===== config.mk =====
export PLATFORM = ihp-sg13g2
export DESIGN_NAME = instr_prefetch_queue
export DESIGN_NICKNAME = d
export VERILOG_FILES = /design/src/rtl/instr_prefetch_queue_pkg.sv /design/src/rtl/instr_prefetch_queue_fifo.sv /design/src/rtl/instr_prefetch_queue.sv
export SDC_FILE = /design/constraint.sdc
export NUM_CORES = 1
export LEC_CHECK = 0
export ABC_AREA = 1
export BUFFER_PORTS_ARGS = -buffer_cell sg13g2_buf_2
export CORE_ASPECT_RATIO = 1.4
export CORE_UTILIZATION = 51
export DETAILED_ROUTE_END_ITERATION = 7
export GPL_ROUTABILITY_DRIVEN = 0
export GPL_TIMING_DRIVEN = 0
export PLACE_DENSITY = 0.76
export SLEW_MARGIN = 0
export SYNTH_ARGS = -nofsm -noshare
export SYNTH_HDL_FRONTEND = slang
export SYNTH_SLANG_ARGS = --single-unit

===== constraint.sdc =====
create_clock -name clk -period 2.2 [get_ports clk]
set_clock_uncertainty 0.15 [all_clocks]
set_input_delay 0 -clock clk [delete_from_list [all_inputs] [get_ports clk]]
set_output_delay 0 -clock clk [all_outputs]
set_load 0.01 [all_outputs]

===== src/rtl/instr_prefetch_queue_pkg.sv =====
// Shared types and constants for the instruction prefetch queue.
package instr_prefetch_queue_pkg;

    localparam int PFQ_XLEN    = 32;
    localparam int INSTR_BYTES = 4;

    typedef enum logic [1:0] {
        PFQ_IDLE    = 2'd0,
        PFQ_REQ     = 2'd1,
        PFQ_DISCARD = 2'd2
    } pfq_state_t;

    typedef struct packed {
        logic [PFQ_XLEN-1:0] pc;
        logic [PFQ_XLEN-1:0] instr;
    } pfq_entry_t;

endpackage


===== src/rtl/instr_prefetch_queue_fifo.sv =====
// Generic DEPTH-entry synchronous FIFO with push/pop/clear and an occupancy count.
module pfq_fifo #(
    parameter int WIDTH = 64,
    parameter int DEPTH = 4
) (
    input  logic                     clk,
    input  logic                     rst,
    input  logic                     i_push,
    input  logic                     i_pop,
    input  logic                     i_clear,
    input  logic [WIDTH-1:0]         i_wdata,
    output logic [WIDTH-1:0]         o_rdata,
    output logic [$clog2(DEPTH):0]   o_count,
    output logic                     o_empty
);

    localparam int PTR_W = $clog2(DEPTH);
    localparam int CNT_W = PTR_W + 1;

    logic [WIDTH-1:0] r_mem [DEPTH];
    logic [PTR_W-1:0] r_wr_ptr;
    logic [PTR_W-1:0] r_rd_ptr;
    logic [CNT_W-1:0] r_count;
    logic             w_full;
    logic             w_do_push;
    logic             w_do_pop;

    assign o_empty   = (r_count == '0);
    assign w_full    = (r_count == CNT_W'(DEPTH));
    assign w_do_pop  = i_pop && !o_empty;
    // A push into a full FIFO is only legal when a pop frees a slot the same cycle.
    assign w_do_push = i_push && (!w_full || w_do_pop);

    always_ff @(posedge clk or posedge rst) begin
        if (rst) begin
            r_wr_ptr <= '0;
            r_rd_ptr <= '0;
            r_count  <= '0;
        end else if (i_clear) begin
            r_wr_ptr <= '0;
            r_rd_ptr <= '0;
            r_count  <= '0;
        end else begin
            if (w_do_push) begin
                r_wr_ptr <= r_wr_ptr + PTR_W'(1);
            end
            if (w_do_pop) begin
                r_rd_ptr <= r_rd_ptr + PTR_W'(1);
            end
            case ({w_do_push, w_do_pop})
                2'b10:   r_count <= r_count + CNT_W'(1);
                2'b01:   r_count <= r_count - CNT_W'(1);
                default: r_count <= r_count;
            endcase
        end
    end

    always_ff @(posedge clk) begin
        if (w_do_push && !i_clear) begin
            r_mem[r_wr_ptr] <= i_wdata;
        end
    end

    assign o_rdata = r_mem[r_rd_ptr];
    assign o_count = r_count;

endmodule


===== src/rtl/instr_prefetch_queue.sv =====
// Instruction prefetch front-end: one outstanding memory read feeding a {pc, instr} FIFO,
// flushed on redirect. Define PFQ_BYPASS_EN to forward a response straight to an empty queue's outputs.
module instr_prefetch_queue
    import instr_prefetch_queue_pkg::*;
#(
    parameter int              XLEN     = 32,
    parameter int              ADDR_W   = 25,
    parameter int              DEPTH    = 4,
    parameter logic [XLEN-1:0] RESET_PC = 32'h0000_0000
) (
    input  logic                   clk,
    input  logic                   rst,
    output logic                   mem_instr_enable,
    output logic [ADDR_W-1:0]      mem_instr_addr,
    input  logic                   mem_instr_valid,
    input  logic [XLEN-1:0]        mem_instr_result,
    output logic                   fetch_valid,
    input  logic                   fetch_ready,
    output logic [XLEN-1:0]        fetch_instr,
    output logic [XLEN-1:0]        fetch_pc,
    input  logic                   redirect,
    input  logic [XLEN-1:0]        redirect_pc,
    output logic [$clog2(DEPTH):0] occupancy
);

    localparam int              CNT_W   = $clog2(DEPTH) + 1;
    localparam logic [XLEN-1:0] PC_STEP = XLEN'(INSTR_BYTES);

    pfq_state_t        r_state;
    pfq_state_t        w_state_next;
    logic [XLEN-1:0]   r_next_pc;
    logic [XLEN-1:0]   r_req_pc;
    logic              r_enable;
    logic [ADDR_W-1:0] r_addr;

    logic              w_issue;
    logic              w_accept;
    logic              w_bypass;
    logic              w_pop;
    logic              w_fifo_push;
    logic              w_fifo_pop;
    logic              w_fifo_empty;
    logic [2*XLEN-1:0] w_head;
    logic [XLEN-1:0]   w_head_pc;
    logic [XLEN-1:0]   w_head_instr;
    logic [CNT_W-1:0]  w_count;
    logic              w_has_room;

    // A slot is reserved at issue, so a pop in the same cycle makes room for the next request.
    assign w_has_room = (w_count != CNT_W'(DEPTH)) || w_pop;

    always_comb begin
        w_state_next = r_state;
        w_issue      = 1'b0;
        w_accept     = 1'b0;
        case (r_state)
            PFQ_IDLE: begin
                if (!redirect && w_has_room) begin
                    w_issue      = 1'b1;
                    w_state_next = PFQ_REQ;
                end
            end
            PFQ_REQ: begin
                if (mem_instr_valid) begin
                    w_accept     = !redirect;
                    w_state_next = PFQ_IDLE;
                end else if (redirect) begin
                    w_state_next = PFQ_DISCARD;
                end
            end
            PFQ_DISCARD: begin
                if (mem_instr_valid) begin
                    w_state_next = PFQ_IDLE;
                end
            end
            default: w_state_next = PFQ_IDLE;
        endcase
    end

    always_ff @(posedge clk or posedge rst) begin
        if (rst) begin
            r_state   <= PFQ_IDLE;
            r_next_pc <= RESET_PC;
            r_req_pc  <= RESET_PC;
            r_enable  <= 1'b0;
            r_addr    <= RESET_PC[ADDR_W-1:0];
        end else begin
            r_state <= w_state_next;
            if (w_issue) begin
                r_enable <= 1'b1;
                r_addr   <= r_next_pc[ADDR_W-1:0];
                r_req_pc <= r_next_pc;
            end else if (mem_instr_valid && (r_state != PFQ_IDLE)) begin
                r_enable <= 1'b0;
            end
            if (redirect) begin
                r_next_pc <= redirect_pc;
            end else if (w_issue) begin
                r_next_pc <= r_next_pc + PC_STEP;
            end
        end
    end

`ifdef PFQ_BYPASS_EN
    assign w_bypass = w_fifo_empty && (r_state == PFQ_REQ) && mem_instr_valid && !redirect;
`else
    assign w_bypass = 1'b0;
`endif

    // A redirect flushes the queue, so a simultaneous handshake must not advance it.
    assign w_pop       = fetch_valid && fetch_ready && !redirect;
    assign w_fifo_pop  = w_pop && !w_fifo_empty;
    assign w_fifo_push = w_accept && !(w_bypass && fetch_ready);

    pfq_fifo #(
        .WIDTH (2*XLEN),
        .DEPTH (DEPTH)
    ) u_fifo (
        .clk     (clk),
        .rst     (rst),
        .i_push  (w_fifo_push),
        .i_pop   (w_fifo_pop),
        .i_clear (redirect),
        .i_wdata ({r_req_pc, mem_instr_result}),
        .o_rdata (w_head),
        .o_count (w_count),
        .o_empty (w_fifo_empty)
    );

    assign w_head_pc    = w_head[2*XLEN-1:XLEN];
    assign w_head_instr = w_head[XLEN-1:0];

    always_comb begin
        fetch_valid = !w_fifo_empty;
        fetch_pc    = w_fifo_empty ? '0 : w_head_pc;
        fetch_instr = w_fifo_empty ? '0 : w_head_instr;
        if (w_bypass) begin
            fetch_valid = 1'b1;
            fetch_pc    = r_req_pc;
            fetch_instr = mem_instr_result;
        end
    end

    assign mem_instr_enable = r_enable;
    assign mem_instr_addr   = r_addr;
    assign occupancy        = w_count;

endmodule

===== ihp-sg13g2_excerpts/config.mk =====
# Excerpt of ihp-sg13g2/config.mk
# A value set with ?= is a default, which the design's own settings replace.
export DONT_USE_CELLS += \
sg13g2_lgcp_1 \
sg13g2_sighold \
sg13g2_slgcp_1 \
sg13g2_dfrbp_2
export MIN_ROUTING_LAYER    ?= Metal2
export MAX_ROUTING_LAYER    ?= Metal5

===== ihp-sg13g2_excerpts/tech.lef =====
# Excerpt of ihp-sg13g2/lef/sg13g2_tech.lef
LAYER Metal2
  TYPE ROUTING ;
  DIRECTION VERTICAL ;
  PITCH 0.48 ;
  WIDTH 0.20 ;
END Metal2
LAYER Metal3
  TYPE ROUTING ;
  DIRECTION HORIZONTAL ;
  PITCH 0.42 ;
  WIDTH 0.20 ;
END Metal3
LAYER Metal4
  TYPE ROUTING ;
  DIRECTION VERTICAL ;
  PITCH 0.48 ;
  WIDTH 0.20 ;
END Metal4
LAYER Metal5
  TYPE ROUTING ;
  DIRECTION HORIZONTAL ;
  PITCH 0.42 ;
  WIDTH 0.20 ;
END Metal5
# Excerpt of ihp-sg13g2/lef/sg13g2_stdcell.lef
SITE CoreSite
  CLASS CORE ;
  SIZE 0.48 BY 3.78 ;
END CoreSite

===== ihp-sg13g2_excerpts/setRC.tcl =====
# Excerpt of ihp-sg13g2/setRC.tcl
# Resistance in kohm and capacitance in pF, per um of wire. Final timing uses extracted values instead.
set_layer_rc -layer Metal2 -resistance 2.53519E-03 -capacitance 1.69121E-04
set_layer_rc -layer Metal3 -resistance 1.54329E-03 -capacitance 1.82832E-04
set_layer_rc -layer Metal4 -resistance 6.31424E-04 -capacitance 1.66454E-04
set_layer_rc -layer Metal5 -resistance 6.84051E-04 -capacitance 8.57431E-05
set_wire_rc -signal -resistance 2.07259E-03 -capacitance 1.73072E-04
set_wire_rc -clock -resistance 2.48603E-03 -capacitance 1.44812E-04

===== ihp-sg13g2_excerpts/cells.lib =====
/* Parts of the Liberty data used for synthesis and timing (excerpt, values as in the source).
   Cells: for some kinds of gate, the type with the most instances after synthesis of the first run.
   It also covers part of the worst setup path after synthesis of the first run. Delay tables are
   given for some arcs of that path. Other cells, attributes and tables are omitted. */
/* ihp-sg13g2/lib/sg13g2_stdcell_typ_1p20V_25C.lib */
library (sg13g2_stdcell_typ_1p20V_25C) {
  delay_model : table_lookup;
  capacitive_load_unit (1,pf);
  leakage_power_unit : "1pW";
  time_unit : "1ns";
  voltage_unit : "1V";
  input_threshold_pct_fall : 50;
  input_threshold_pct_rise : 50;
  nom_temperature : 25;
  nom_voltage : 1.2;
  output_threshold_pct_fall : 50;
  output_threshold_pct_rise : 50;
  slew_lower_threshold_pct_fall : 20;
  slew_lower_threshold_pct_rise : 20;
  slew_upper_threshold_pct_fall : 80;
  slew_upper_threshold_pct_rise : 80;
  operating_conditions (sg13g2_stdcell_typ_1p20V_25C) {
    process : 1;
    temperature : 25;
    voltage : 1.2;
  }
  lu_table_template (TIMING_DELAY_7x7ds1) {
    variable_1 : input_net_transition;
    variable_2 : total_output_net_capacitance;
  }
  cell (sg13g2_dfrbpq_1) {
    area : 48.9888;
    cell_leakage_power : 510.516;
    pin (Q) {
      direction : "output";
      function : "IQ";
    }
    pin (CLK) {
      direction : "input";
      capacitance : 0.00276968;
    }
    pin (D) {
      direction : "input";
      capacitance : 0.00141962;
    }
    pin (RESET_B) {
      direction : "input";
      capacitance : 0.00508666;
    }
    ff (IQ,IQN) {
      clear : "RESET_B'";
      clocked_on : "CLK";
      next_state : "D";
    }
  }
  cell (sg13g2_inv_8) {
    area : 18.144;
    pin (Y) {
      direction : "output";
      function : "!(A)";
      timing () {
        related_pin : "A";
        timing_sense : negative_unate;
        timing_type : combinational;
        cell_fall (TIMING_DELAY_7x7ds1) {
          index_1 ("0.0186, 0.0966, 0.174, 0.3294, 0.6408, 1.263, 2.5074");
          index_2 ("0.001, 0.1872, 0.312, 0.5184, 0.864, 1.44, 2.4");
          values ( \
            "0.0159371, 0.0723144, 0.107146, 0.164706, 0.26106, 0.421597, 0.689141", \
            "0.0310848, 0.117886, 0.155919, 0.214725, 0.311194, 0.471667, 0.73927", \
            "0.0387197, 0.151832, 0.196554, 0.260868, 0.359994, 0.520693, 0.788143", \
            "0.0482215, 0.202612, 0.260273, 0.338249, 0.449549, 0.617043, 0.885419", \
            "0.0610033, 0.277622, 0.355669, 0.458757, 0.597622, 0.791836, 1.07819", \
            "0.0778976, 0.381385, 0.493128, 0.634615, 0.822966, 1.07065, 1.41234", \
            "0.0993741, 0.516814, 0.678424, 0.88408, 1.14375, 1.48657, 1.93235" \
          );
        }
      }
    }
    pin (A) {
      direction : "input";
      capacitance : 0.0224507;
    }
  }
  cell (sg13g2_nand2_1) {
    area : 7.2576;
    cell_leakage_power : 81.2456;
    pin (Y) {
      direction : "output";
      function : "!(A*B)";
    }
    pin (A) {
      direction : "input";
      capacitance : 0.00288593;
    }
    pin (B) {
      direction : "input";
      capacitance : 0.00297812;
    }
  }
  cell (sg13g2_nand2_2) {
    area : 10.8864;
    pin (Y) {
      direction : "output";
      function : "!(A*B)";
      timing () {
        related_pin : "A";
        timing_sense : negative_unate;
        timing_type : combinational;
        cell_rise (TIMING_DELAY_7x7ds1) {
          index_1 ("0.0186, 0.0966, 0.174, 0.3294, 0.6408, 1.263, 2.5074");
          index_2 ("0.001, 0.0468, 0.078, 0.1296, 0.216, 0.36, 0.6");
          values ( \
            "0.0204448, 0.0866931, 0.130066, 0.201709, 0.321519, 0.521535, 0.854174", \
            "0.0389719, 0.129352, 0.17423, 0.246253, 0.366263, 0.566894, 0.898911", \
            "0.0479238, 0.162963, 0.213153, 0.287989, 0.408361, 0.608127, 0.94122", \
            "0.0586559, 0.215349, 0.278572, 0.365618, 0.493871, 0.696396, 1.0294", \
            "0.0700427, 0.290943, 0.376267, 0.490198, 0.644725, 0.866484, 1.20814", \
            "0.0791267, 0.387389, 0.510154, 0.665455, 0.870482, 1.14542, 1.53377", \
            "0.0791996, 0.503868, 0.678895, 0.90381, 1.19155, 1.56492, 2.05927" \
          );
        }
      }
    }
    pin (A) {
      direction : "input";
      capacitance : 0.00559162;
    }
    pin (B) {
      direction : "input";
      capacitance : 0.00571313;
    }
  }
  cell (sg13g2_nor3_2) {
    area : 16.3296;
    pin (Y) {
      direction : "output";
      function : "!(A+B+C)";
      timing () {
        related_pin : "C";
        timing_sense : negative_unate;
        timing_type : combinational;
        cell_rise (TIMING_DELAY_7x7ds1) {
          index_1 ("0.0186, 0.0966, 0.174, 0.3294, 0.6408, 1.263, 2.5074");
          index_2 ("0.001, 0.0468, 0.078, 0.1296, 0.216, 0.36, 0.6");
          values ( \
            "0.0462979, 0.253526, 0.390759, 0.617562, 0.997037, 1.62928, 2.68308", \
            "0.0695274, 0.282839, 0.420789, 0.648393, 1.02916, 1.66096, 2.71514", \
            "0.0837911, 0.313448, 0.451341, 0.678827, 1.05892, 1.69223, 2.74592", \
            "0.103388, 0.372808, 0.514885, 0.74282, 1.1224, 1.75539, 2.80949", \
            "0.131708, 0.469908, 0.631673, 0.872589, 1.25616, 1.88833, 2.94145", \
            "0.171893, 0.606864, 0.806901, 1.08925, 1.50625, 2.1514, 3.20189", \
            "0.229713, 0.794729, 1.05377, 1.40776, 1.91268, 2.63493, 3.73142" \
          );
        }
      }
    }
    pin (A) {
      direction : "input";
      capacitance : 0.00575969;
    }
    pin (B) {
      direction : "input";
      capacitance : 0.0057518;
    }
    pin (C) {
      direction : "input";
      capacitance : 0.00557185;
    }
  }
  cell (sg13g2_o21ai_1) {
    area : 9.072;
    cell_leakage_power : 126.64;
    pin (Y) {
      direction : "output";
      function : "!((A1+A2)*B1)";
    }
    pin (A1) {
      direction : "input";
      capacitance : 0.00337155;
    }
    pin (A2) {
      direction : "input";
      capacitance : 0.0033406;
    }
    pin (B1) {
      direction : "input";
      capacitance : 0.00320963;
    }
  }
}

# == Cells and area after synthesis of the first run, for the excerpt's cell types ==
# synth_cells_by_type
cell_type,count,area_um2
o21ai_1,379,3438.3
dfrbpq_1,330,16166.3
nand2_1,320,2322.4
nand2_2,6,65.3
nor3_2,5,81.6
inv_8,1,18.1
other types (24),763,6211.4
total,1804,28303.5

# == Cell delays on the worst setup path before layout of the first run ==
# OpenSTA, ideal clock, no wires.
# synth_launch
kind,register -> register
launch_clk_at_ns,0.0000
# synth_arcs
cell_type,arc,edges,input_transition_ns,fanout,load_cap_pF,cell_delay_ns,out_arrival_ns
dfrbpq_1,CLK to Q,rise to rise,0.0000,3,0.0290,0.2281,0.2281
inv_8,A to Y,rise to fall,0.1257,3,0.0118,0.0395,0.2677
nor3_2,A to Y,fall to rise,0.0274,3,0.0106,0.1154,0.3831
nand4_1,A to Y,rise to fall,0.1073,4,0.0165,0.2158,0.5989
nor3_2,C to Y,fall to rise,0.2172,3,0.0109,0.1414,0.7403
nand4_1,A to Y,rise to fall,0.1308,3,0.0136,0.2000,0.9404
nor3_2,C to Y,fall to rise,0.1924,3,0.0109,0.1369,1.0773
nand4_1,A to Y,rise to fall,0.1274,4,0.0161,0.2204,1.2976
nor3_2,C to Y,fall to rise,0.2165,3,0.0109,0.1413,1.4389
nand4_1,A to Y,rise to fall,0.1307,1,0.0036,0.1133,1.5522
buf_4,A to X,fall to fall,0.0936,5,0.0215,0.1128,1.6651
nor3_2,C to Y,fall to rise,0.0336,4,0.0117,0.0993,1.7644
nand4_1,A to Y,rise to fall,0.1124,2,0.0084,0.1496,1.9140
nand2_2,A to Y,fall to rise,0.1384,2,0.0079,0.0595,1.9734
nand2b_2,A_N to Y,rise to rise,0.0480,1,0.0057,0.0898,2.0632
nand2_2,A to Y,rise to fall,0.0307,1,0.0014,0.0320,2.0952
# synth_path_end
arrival_ns,2.0952
required_time_ns,1.9303
path_slack_ns,-0.1649

==> results of run 1 <==
worst max-delay path: cells and delay by family (launching register included):
| family | cells | cell delay, ps |
|---|---|---|
| simple gates | 13 | 1580 |
| buf+inv | 4 | 330 |
| flops | 1 | 230 |
area by class of cell:
cell class                      count  area (sq um)
Buffer                            156          1170
Clock buffer                       58          2430
Fill cell                        2703         18200
Inverter                          170           943
Multi-Input combinational cell   1147         10000
Sequential cell                   330         16200
Tie cell                          256          1860
Timing Repair Buffer              406          3970
metal layers:
metal / vias to the layer above / GRT usage, % / part of all wire, % / wire length, microns
Metal1: 7350 / - / - / -
Metal2: 6973 / 32.6 / 53 / 36800
Metal3: 672 / 17.5 / 40 / 27800
Metal4: 8 / 0.324 / 6.6 / 4600
Metal5: - / 0 / 0.075 / 52
kinds of logic after synthesis:
group / Yosys count / synth area share, %
xor+xnor: 12 / 0.615
mux: 2 / 0.128
flops: 330 / 57.1
buf+inv: 326 / 7.46
simple gates: 587 / 16.9
compound gates: 546 / 17.7
other cells: 1 / 0.0256
power groups by stage:
| stage | sequential, uW | combinational, uW | clock (uW) |
|---|---|---|---|
| finish | 11000 | 4300 | 5320 |
| detailed placement | 11000 | 4080 | 0 |
| global route | 11100 | 4770 | 5540 |
| global placement | 11000 | 3790 | 0 |
| floorplan | 10800 | 2550 | 0 |
| CTS | 11000 | 4260 | 5320 |
sequential cells by signal (all words and copies together), names as in the netlist:
name / flops
mem_instr_enable: 1
r_next_pc: 32
r_req_pc: 32
r_state: 2
u_fifo.o_count: 3
u_fifo.r_mem: 256
u_fifo.r_rd_ptr: 2
u_fifo.r_wr_ptr: 2
per-stage QoR:
stage / hold WS [ps] / setup slack [ps] / std cells / TNS, ps
2_1_floorplan: -71.0 / -165 / 2059 / -544
3_3_place_gp: 0.604 / -677 / 2220 / -6000
3_5_place_dp: 14.4 / -734 / 2355 / -4790
4_1_cts: 12.7 / -226 / 2526 / -1600
5_1_grt: 20.5 / -419 / 2523 / -2720
6_report: 23.2 / -216 / 2523 / -1150
worst paths after layout:
kind                       slack, ps  cells past startpoint                start                  end
setup reg to reg                -220                     17         r_next_pc[4]        r_next_pc[30]
hold / removal                    20                      3                  rst          r_req_pc[3]
hold reg to reg                  140                      2  u_fifo.r_mem[1][59]  u_fifo.r_mem[1][59]
min in group clk                  50                      3      mem_instr_valid     mem_instr_enable
setup / recovery                -220                     17         r_next_pc[4]        r_next_pc[30]
max in group asynchronous       1140                      6                  rst         r_req_pc[30]
cell usage after synthesis (3+ instances only):
cell and number:
o21ai_1 379, dfrbpq_1 330, nand2_1 320, inv_1 169
buf_1 153, a21oi_1 136, nand2b_1 131, nand3_1 81
a22oi_1 29, nor2_1 20, xnor2_1 11, nor3_1 8
nand4_1 7, nand2_2 6, nor3_2 5, nor2b_1 3
what timing repair did:
action                                  in CTS  in global routing
pin swaps                                   10                 13
setup buffers                               40                  9
gates resized for setup                      8                 32
endpoints found under the setup margin      15                252
hold endpoints to repair                   169                  0
hold buffers                                73                  0
==> summary.txt, run 1 <==
Layout
  – Commonest non-fill, non-tap cell in the layout: o21ai_1
  – Antenna cells: 0
  – Area Growth Syn to Fin: 29.3%
  – Cell area after layout: about 0.037 sq mm
  – Layout Utilization: roughly two thirds
  – Commonest cells after routing, fill and taps aside: o21ai_1 (379), dfrbpq_1 (326), nand2_1 (317)
  – Nets: 2587
  – Ratio of cells with drive above 1 in the final layout: 11.0%

Routing
  – Drt initial violations: 1108
  – Pre-antenna DRT Iters: 5
  – Wire per inst: 27.4 microns
  – Vias/cell: 5.95
  – Via count: between 15k and 20k
  – Aggregate routed wire length: around 69000 microns
  – # DRC: 0
  – Antenna-violating nets left: 0

Synthesis
  – Cells after Synth: 1804
  – Avg Inst Size Synth: 15.7 sq um
  – Synth Register Bits: 330
  – Sequential area share after synthesis: a little under three fifths
  – Top-area cell type share of the netlist area: 57.1%
  – Mapped cell area: 0.0283 sq mm
  – Leading area contributor after synthesis: dfrbpq_1
  – Cell variety after synth: 30
  – Ys flop type: dfrbpq_1
  – Largest cells by area after synthesis: dfrbpq_1 (57%), o21ai_1 (12%), nand2_1 (8.2%)
  – Yosys warns: 1

GRT
  – Total Routing Usage GR: 12.2%
  – Largest net degree at the start of global routing: 9
  – GRT Residual Overflow: 0
  – Antenna violations before repair: 0
  – First-pass GRT wire length: about 100000 microns
  – Vias in the first global route: 14.7k

Timing
  – Max Clk Rate: 414 MHz
  – Max-fanout violation count: 0
  – RSZ-0062 raised after global routing: true
  – Worst-Margin Slew: 282 ps
  – Final Hold Vio Count: 0
  – Fin crit share: 110%
  – Final Max Tran Viols: 0
  – Final setup viols: 8
  – Max_slew headroom: 88.8%
  – Final WS setup: -216 ps
  – Crit path time final: 2420 ps

Power and ir drop
  – Switching share of total power: 23.7%
  – Sw power: 4870 uW
  – Max VDD drop: 0.0134 V
  – Sequential share of power: between 50% and 60%
  – Pleak: between 1 and 1.5 uW
  – Gate power share: 20.9%
  – P_int: 15700 uW
  – Pwr dens: between 500 and 600 mW/mm^2
  – Power consumption: 20600 uW
  – Clock power frac: 25.8%

Critical path
  – Slowest CP cell: dfrbpq_2
  – Data arrival time of the critical path: 2470 ps
  – Critical path type: register to register
  – Crit-path max FO: 3
  – Critical Path Sink Type: register
  – CP startpoint kind: register
  – CP Data Required Time: 2250 ps
  – Critical Path, Cell by Cell: inv_8 -> nor3_2 -> nand4_1 -> nor3_2 -> nand4_1 -> buf_2 -> nor3_2 -> nand4_1 -> nor3_2 -> nand4_1 -> buf_4 -> buf_8 -> nor4_2 -> nand3_1 -> nand2b_1 -> nand2b_2 -> nand2_2
  – Crit path largest cell delay: 230 ps

Clock tree
  – Root buf cell: buf_8
  – Max Root-Sink Buffers: 3
  – Clk sinks: 330
  – Clk Latency, worst-skew pair: between 300 and 400 ps
  – Num CTS Buffers: 51
  – Reg clk slew, reported paths: 30 ps
  – CTS tree: done
  – H-tree Lvls: 3

Floorplan
  – Die area: 0.0734 sq mm
  – Die width: 234 microns
  – Row count: between 70 and 80
  – Core area: 0.0548 sq mm
  – Num tapcells: 0
  – I/O Pins: 163
  – Starting Density: around half
  – Die H: 314 microns

Outcome
  – Failing checks: setup timing
  – Status: complete, but fails checks

Flow run
  – Maxcap violations: 0

Placed design
  – IO Port Bufs: between 150 and 200
  – DP Wirelength: 52000 microns
  – Placed inst area: between 0.03 and 0.04 sq mm

Min path
  – Hold crit path type: primary input to asynchronous set/reset pin
Note: power is estimated with default switching activity, not from simulation.
==> run 2, diff against run 1 <==
PLACE_DENSITY = 0.73   (was 0.76)
clock period = 2.6 ns   (was 2.2 ns; I/O delays follow)
==> summary.txt, run 2 (synthesis gave the netlist of run 1 again) <==
Timing
  – WHS: 42.2 ps
  – Crit path time final: 2520 ps
  – Final setup viols: 0
  – Fin crit share: 96.9%
  – Worst-Margin Slew: 334 ps
  – Max-fanout violation count: 0
  – Final Hold Vio Count: 0
  – Max_slew headroom: 86.7%
  – Max Clk Rate: 397 MHz
  – RSZ-0062 raised after global routing: true
  – Final Max Tran Viols: 0

Routing
  – Wire per inst: ~27 microns
  – DRT Metal2 WL: 36300 microns
  – Metal3 WL: 27800 microns
  – Metal4 WL: around 4300 microns
  – Aggregate routed wire length: slightly below 70000 microns
  – Via count: 14.6k
  – Vias/cell: 5.82
  – Antenna-violating nets left: 0
  – Pre-antenna DRT Iters: 5
  – Drt initial violations: 1143
  – # DRC: 0

Placed design
  – IO Port Bufs: roughly 160
  – DP Wirelength: ~52000 microns
  – Placed cell count: roughly 2.4k

Power and ir drop
  – Max VDD drop: 0.00829 V
  – Switching share of total power: about a quarter
  – Pwr dens: 477 mW/mm^2
  – Sequential share of power: 53.4%
  – Clock power frac: 25.9%
  – Pleak: around 1.4 uW
  – Gate power share: 20.7%
  – P_int: 13300 uW
  – Sw power: 4090 uW

Layout
  – Biggest regs: u_fifo.r_mem x256, r_next_pc x32, r_req_pc x32
  – Max FFs per register: between 200 and 300
  – Final Instance Count excl. Fillers: 2509
  – Commonest non-fill, non-tap cell in the layout: o21ai_1
  – Commonest cells after routing, fill and taps aside: o21ai_1 (379), dfrbpq_1 (328), nand2_1 (320)
  – Ratio of cells with drive above 1 in the final layout: 9.69%
  – Largest Register: u_fifo.r_mem
  – Area Growth Syn to Fin: 28.6%
  – Nets: 2573
  – Layout fillers: 2675
  – Antenna cells: 0

Critical path
  – Data arrival time of the critical path: between 2000 and 3000 ps
  – Crit. Startpoint: r_next_pc[2]
  – Critical Path, Cell by Cell: nand2_2 -> nor3_2 -> nand4_1 -> nor3_2 -> nand4_1 -> buf_2 -> nor3_2 -> nand4_1 -> buf_2 -> nor3_2 -> nand4_1 -> buf_4 -> nor3_2 -> buf_2 -> nand3_1 -> nand2_1 -> nand4_1 -> nand2_1
  – Critical path type: register to register
  – Crit-path max FO: 4
  – Slowest CP cell: dfrbpq_2
  – CP startpoint kind: register
  – CP Data Required Time: 2660 ps
  – Crit path largest cell delay: 200 ps
  – Critical Path Sink Type: register
  – RR Startpoint: r_next_pc[2]

GRT
  – First-pass GRT wire length: around 100000 microns
  – Antenna violations before repair: 0
  – Total Routing Usage GR: 12.2%
  – Vias in the first global route: 14.4k
  – GRT Residual Overflow: 0
  – Largest net degree at the start of global routing: 9

Floorplan
  – Starting Density: 51.6%
  – I/O Pins: 163
  – Die width: roughly 230 microns
  – Die H: 314 microns
  – Row count: 73
  – Num tapcells: 0
  – Die area: about 0.073 sq mm
  – Core area: 0.0548 sq mm

Clock tree
  – H-tree Lvls: 3
  – Root buf cell: buf_8
  – Num CTS Buffers: 51
  – Reg clk slew, reported paths: 30 ps
  – CTS tree: done
  – Clk sinks: 330
  – Clk Latency, worst-skew pair: 330 ps
  – Max Root-Sink Buffers: 3

Min path
  – Hold crit path type: primary input to register
  – Worst Hold Launch: mem_instr_valid

Outcome
  – Status: complete, no violations

Flow run
  – Maxcap violations: 0
## run 2: worst paths after layout
path,depth (start not counted),to,slack [ps]
max,18,r_next_pc[28],80
min,3,mem_instr_enable,40
max reg2reg,18,r_next_pc[28],80
min reg2reg,2,u_fifo.r_mem[0][0],140
max in group asynchronous,7,r_req_pc[15],1160
min in group asynchronous,4,r_req_pc[30],380
## run 2: through the flow
step                      TNS, ps  power [uW]  instance area, sq um  worst slack (ps)  utilization (%)
after floorplan                 0       11300                 30200               235                -
after global placement       -774       12500                 31600              -249             57.7
after detailed placement    -1380       12800                 32600              -332             59.4
after CTS                       0       17300                 36300              8.34             66.1
after global routing         -421       18100                 36400              -109             66.4
final                           0       17400                 36400              80.6             66.4
## run 2: repair_timing
item                       CTS  global route
resized for setup            0             2
hold buffers                74             0
setup buffers                4            18
setup endpoints to repair    7             7
pin swaps                    2            10
hold endpoints to repair   170             0
## run 2: layer usage
metal | track usage, % | part of all wire, %
Metal2 | 32.3 | 53
Metal3 | 17.4 | 41
Metal4 | 0.577 | 6.4
Metal5 | 0 | 0.038
## run 2: area by class of cell
cell class	instances	area, sq um	share of cell area [%]
buffer	156	1170	3.22
clock buffer	58	2430	6.69
inverter	170	938	2.58
multi-input combinational	1147	10000	27.5
sequential	330	16200	44.4
tie	256	1860	5.10
timing repair buffer	392	3820	10.5
## run 2: power groups by stage
stage / clock [uW] / combinational, uW / sequential, uW
6_report: 4500 / 3590 / 9270
5_1_grt: 4690 / 4000 / 9370
4_1_cts: 4510 / 3570 / 9270
3_5_place_dp: 0 / 3450 / 9320
3_3_place_gp: 0 / 3220 / 9270
2_1_floorplan: 0 / 2160 / 9170
## run 2: worst max-delay path, delay by kind of cell (launching register included)
kind / cells / cell delay, ps
and+or+nand+nor: 14 / 1590
buffers and inverters: 4 / 450
DFF: 1 / 200
==> run 3, diff against run 2 <==
RECOVER_POWER = 100   (was default)
==> summary.txt, run 3 (synthesis gave the netlist of run 1 again) <==
Placed design
  – DP Wirelength: between 50000 and 60000 microns
  – IO Port Bufs: roughly 160
  – Placed cell count: ~2.4k

Floorplan
  – Die H: between 300 and 400 microns
  – Starting Density: about 52%
  – Die width: 234 microns
  – Row count: 73
  – Core area: between 0.05 and 0.06 sq mm
  – I/O Pins: 163
  – Num tapcells: 0
  – Die area: 0.0734 sq mm

Timing
  – WHS: 39.8 ps
  – Max Clk Rate: 395 MHz
  – Final setup TNS: 0 ps
  – RSZ-0062 raised after global routing: true
  – Crit path time final: 2530 ps
  – Worst-Margin Slew: 330 ps
  – Final setup viols: 0
  – Max-fanout violation count: 0
  – Fin crit share: 97.3%
  – Final Max Tran Viols: 0
  – Max_slew headroom: 86.8%
  – Final Hold Vio Count: 0

Clock tree
  – Max Root-Sink Buffers: 3
  – Num CTS Buffers: 51
  – Clk sinks: 330
  – CTS tree: done
  – Clk Latency, worst-skew pair: ~330 ps
  – Root buf cell: buf_8
  – Reg clk slew, reported paths: 30 ps
  – H-tree Lvls: 3

Critical path
  – Crit-path max FO: 4
  – CP Data Required Time: roughly 2700 ps
  – Critical Path, Cell by Cell: nand2_2 -> nor3_2 -> nand4_1 -> nor3_2 -> nand4_1 -> buf_2 -> nor3_2 -> nand4_1 -> buf_2 -> nor3_2 -> nand4_1 -> buf_4 -> nor3_2 -> buf_2 -> nand3_1 -> nand2_1 -> nand4_1 -> nand2_1
  – Critical path type: register to register
  – Data arrival time of the critical path: between 2000 and 3000 ps
  – Critical Path Sink Type: register
  – RR Startpoint: r_next_pc[2]
  – Crit. Startpoint: r_next_pc[2]
  – Crit path largest cell delay: roughly 200 ps
  – CP startpoint kind: register
  – Slowest CP cell: dfrbpq_2

Layout
  – Commonest non-fill, non-tap cell in the layout: o21ai_1
  – Layout fillers: around 2.7k
  – Multi-input gate area: 0.0100 sq mm
  – Sequential cell area: 0.0162 sq mm
  – Ratio of cells with drive above 1 in the final layout: 8.33%
  – Biggest regs: u_fifo.r_mem x256, r_next_pc x32, r_req_pc x32
  – Max FFs per register: 256
  – Area Growth Syn to Fin: 28.4%
  – Commonest cells after routing, fill and taps aside: o21ai_1 (379), buf_1 (340), dfrbpq_1 (328)
  – Final Instance Count excl. Fillers: 2509
  – Largest Register: u_fifo.r_mem
  – Antenna cells: 0
  – Nets: around 2.6k

Routing
  – # DRC: 0
  – Via count: about 15k
  – Aggregate routed wire length: 68400 microns
  – Antenna-violating nets left: 0
  – Vias/cell: 5.82
  – Metal4 WL: 4290 microns
  – Drt initial violations: 1177
  – Metal3 WL: between 20000 and 30000 microns
  – DRT Metal2 WL: 36300 microns
  – Wire per inst: 27.2 microns
  – Pre-antenna DRT Iters: 5

GRT
  – GRT Residual Overflow: 0
  – Largest net degree at the start of global routing: 9
  – First-pass GRT wire length: 104000 microns
  – Total Routing Usage GR: between 10% and 20%
  – Vias in the first global route: 14.4k
  – Antenna violations before repair: 0

Flow run
  – Maxcap violations: 0

Power and ir drop
  – Pwr dens: about 480 mW/mm^2
  – Pleak: 1.39 uW
  – Max VDD drop: 0.00823 V

Min path
  – Worst Hold Launch: mem_instr_valid
  – Hold crit path type: primary input to register

Outcome
  – Status: complete, no violations
==> run 3: cell types whose count changed in the layout (fill, tap and decap cells not counted) <==
cell,before,now
buf_2,165,131
buf_1,306,340
==> run 3: critical path, delay by kind of cell, from the launching register on <==
| kind | cells | cell delay (ps) |
|---|---|---|
| DFF | 1 | 200 |
| buffers and inverters | 4 | 460 |
| and+or+nand+nor | 14 | 1600 |
==> run 3: metrics by stage <==
step	setup WS (ps)	cell area [sq um]	total power, uW	util (%)
2_1_floorplan	235	30200	11300	-
3_3_place_gp	-249	31600	12500	57.7
3_5_place_dp	-332	32600	12800	59.4
4_1_cts	8.34	36300	17300	66.1
5_1_grt	-109	36300	18000	66.3
6_report	71.3	36300	17300	66.3
==> run 3: routing by layer <==
layer / vias up / GRT usage (%) / part of all wire [%]
Metal1: 7321 / - / -
Metal4: 12 / 0.577 / 6.3
Metal5: - / 0 / 0.070
Metal2: 6725 / 32.3 / 53
Metal3: 549 / 17.4 / 41
==> run 3: timing repair <==
action                                  CTS  global route
hold buffers                             74             0
pin swaps                                 2            10
resized for setup                         0             2
setup buffers                             4            18
hold endpoints to repair                170             0
endpoints found under the setup margin    7             7
==> run 3: path summary, 6_finish.rpt <==
path	to	slack [ps]	cells past startpoint
min in group asynchronous	r_req_pc[30]	390	4
min	mem_instr_enable	40	3
max	r_next_pc[28]	70	18
min reg2reg	u_fifo.r_mem[0][0]	140	2
max in group asynchronous	r_req_pc[15]	1130	7
max reg2reg	r_next_pc[28]	70	18
==> run 3: final cells by class <==
cell class	instances	share of cell area, %
repair buffers	392	10.3
inverters	170	2.58
clock buffers	58	6.70
flip-flops and latches	330	44.5
plain buffers	156	3.22
multi-input cells	1147	27.6
tie cells	256	5.11
==> run 3: report_power, final <==
part | switching [uW] | total, uW | internal (uW)
Sequential | 473 | 9270 | 8800
Clock | 1520 | 4500 | 2970
Combinational | 2090 | 3540 | 1460
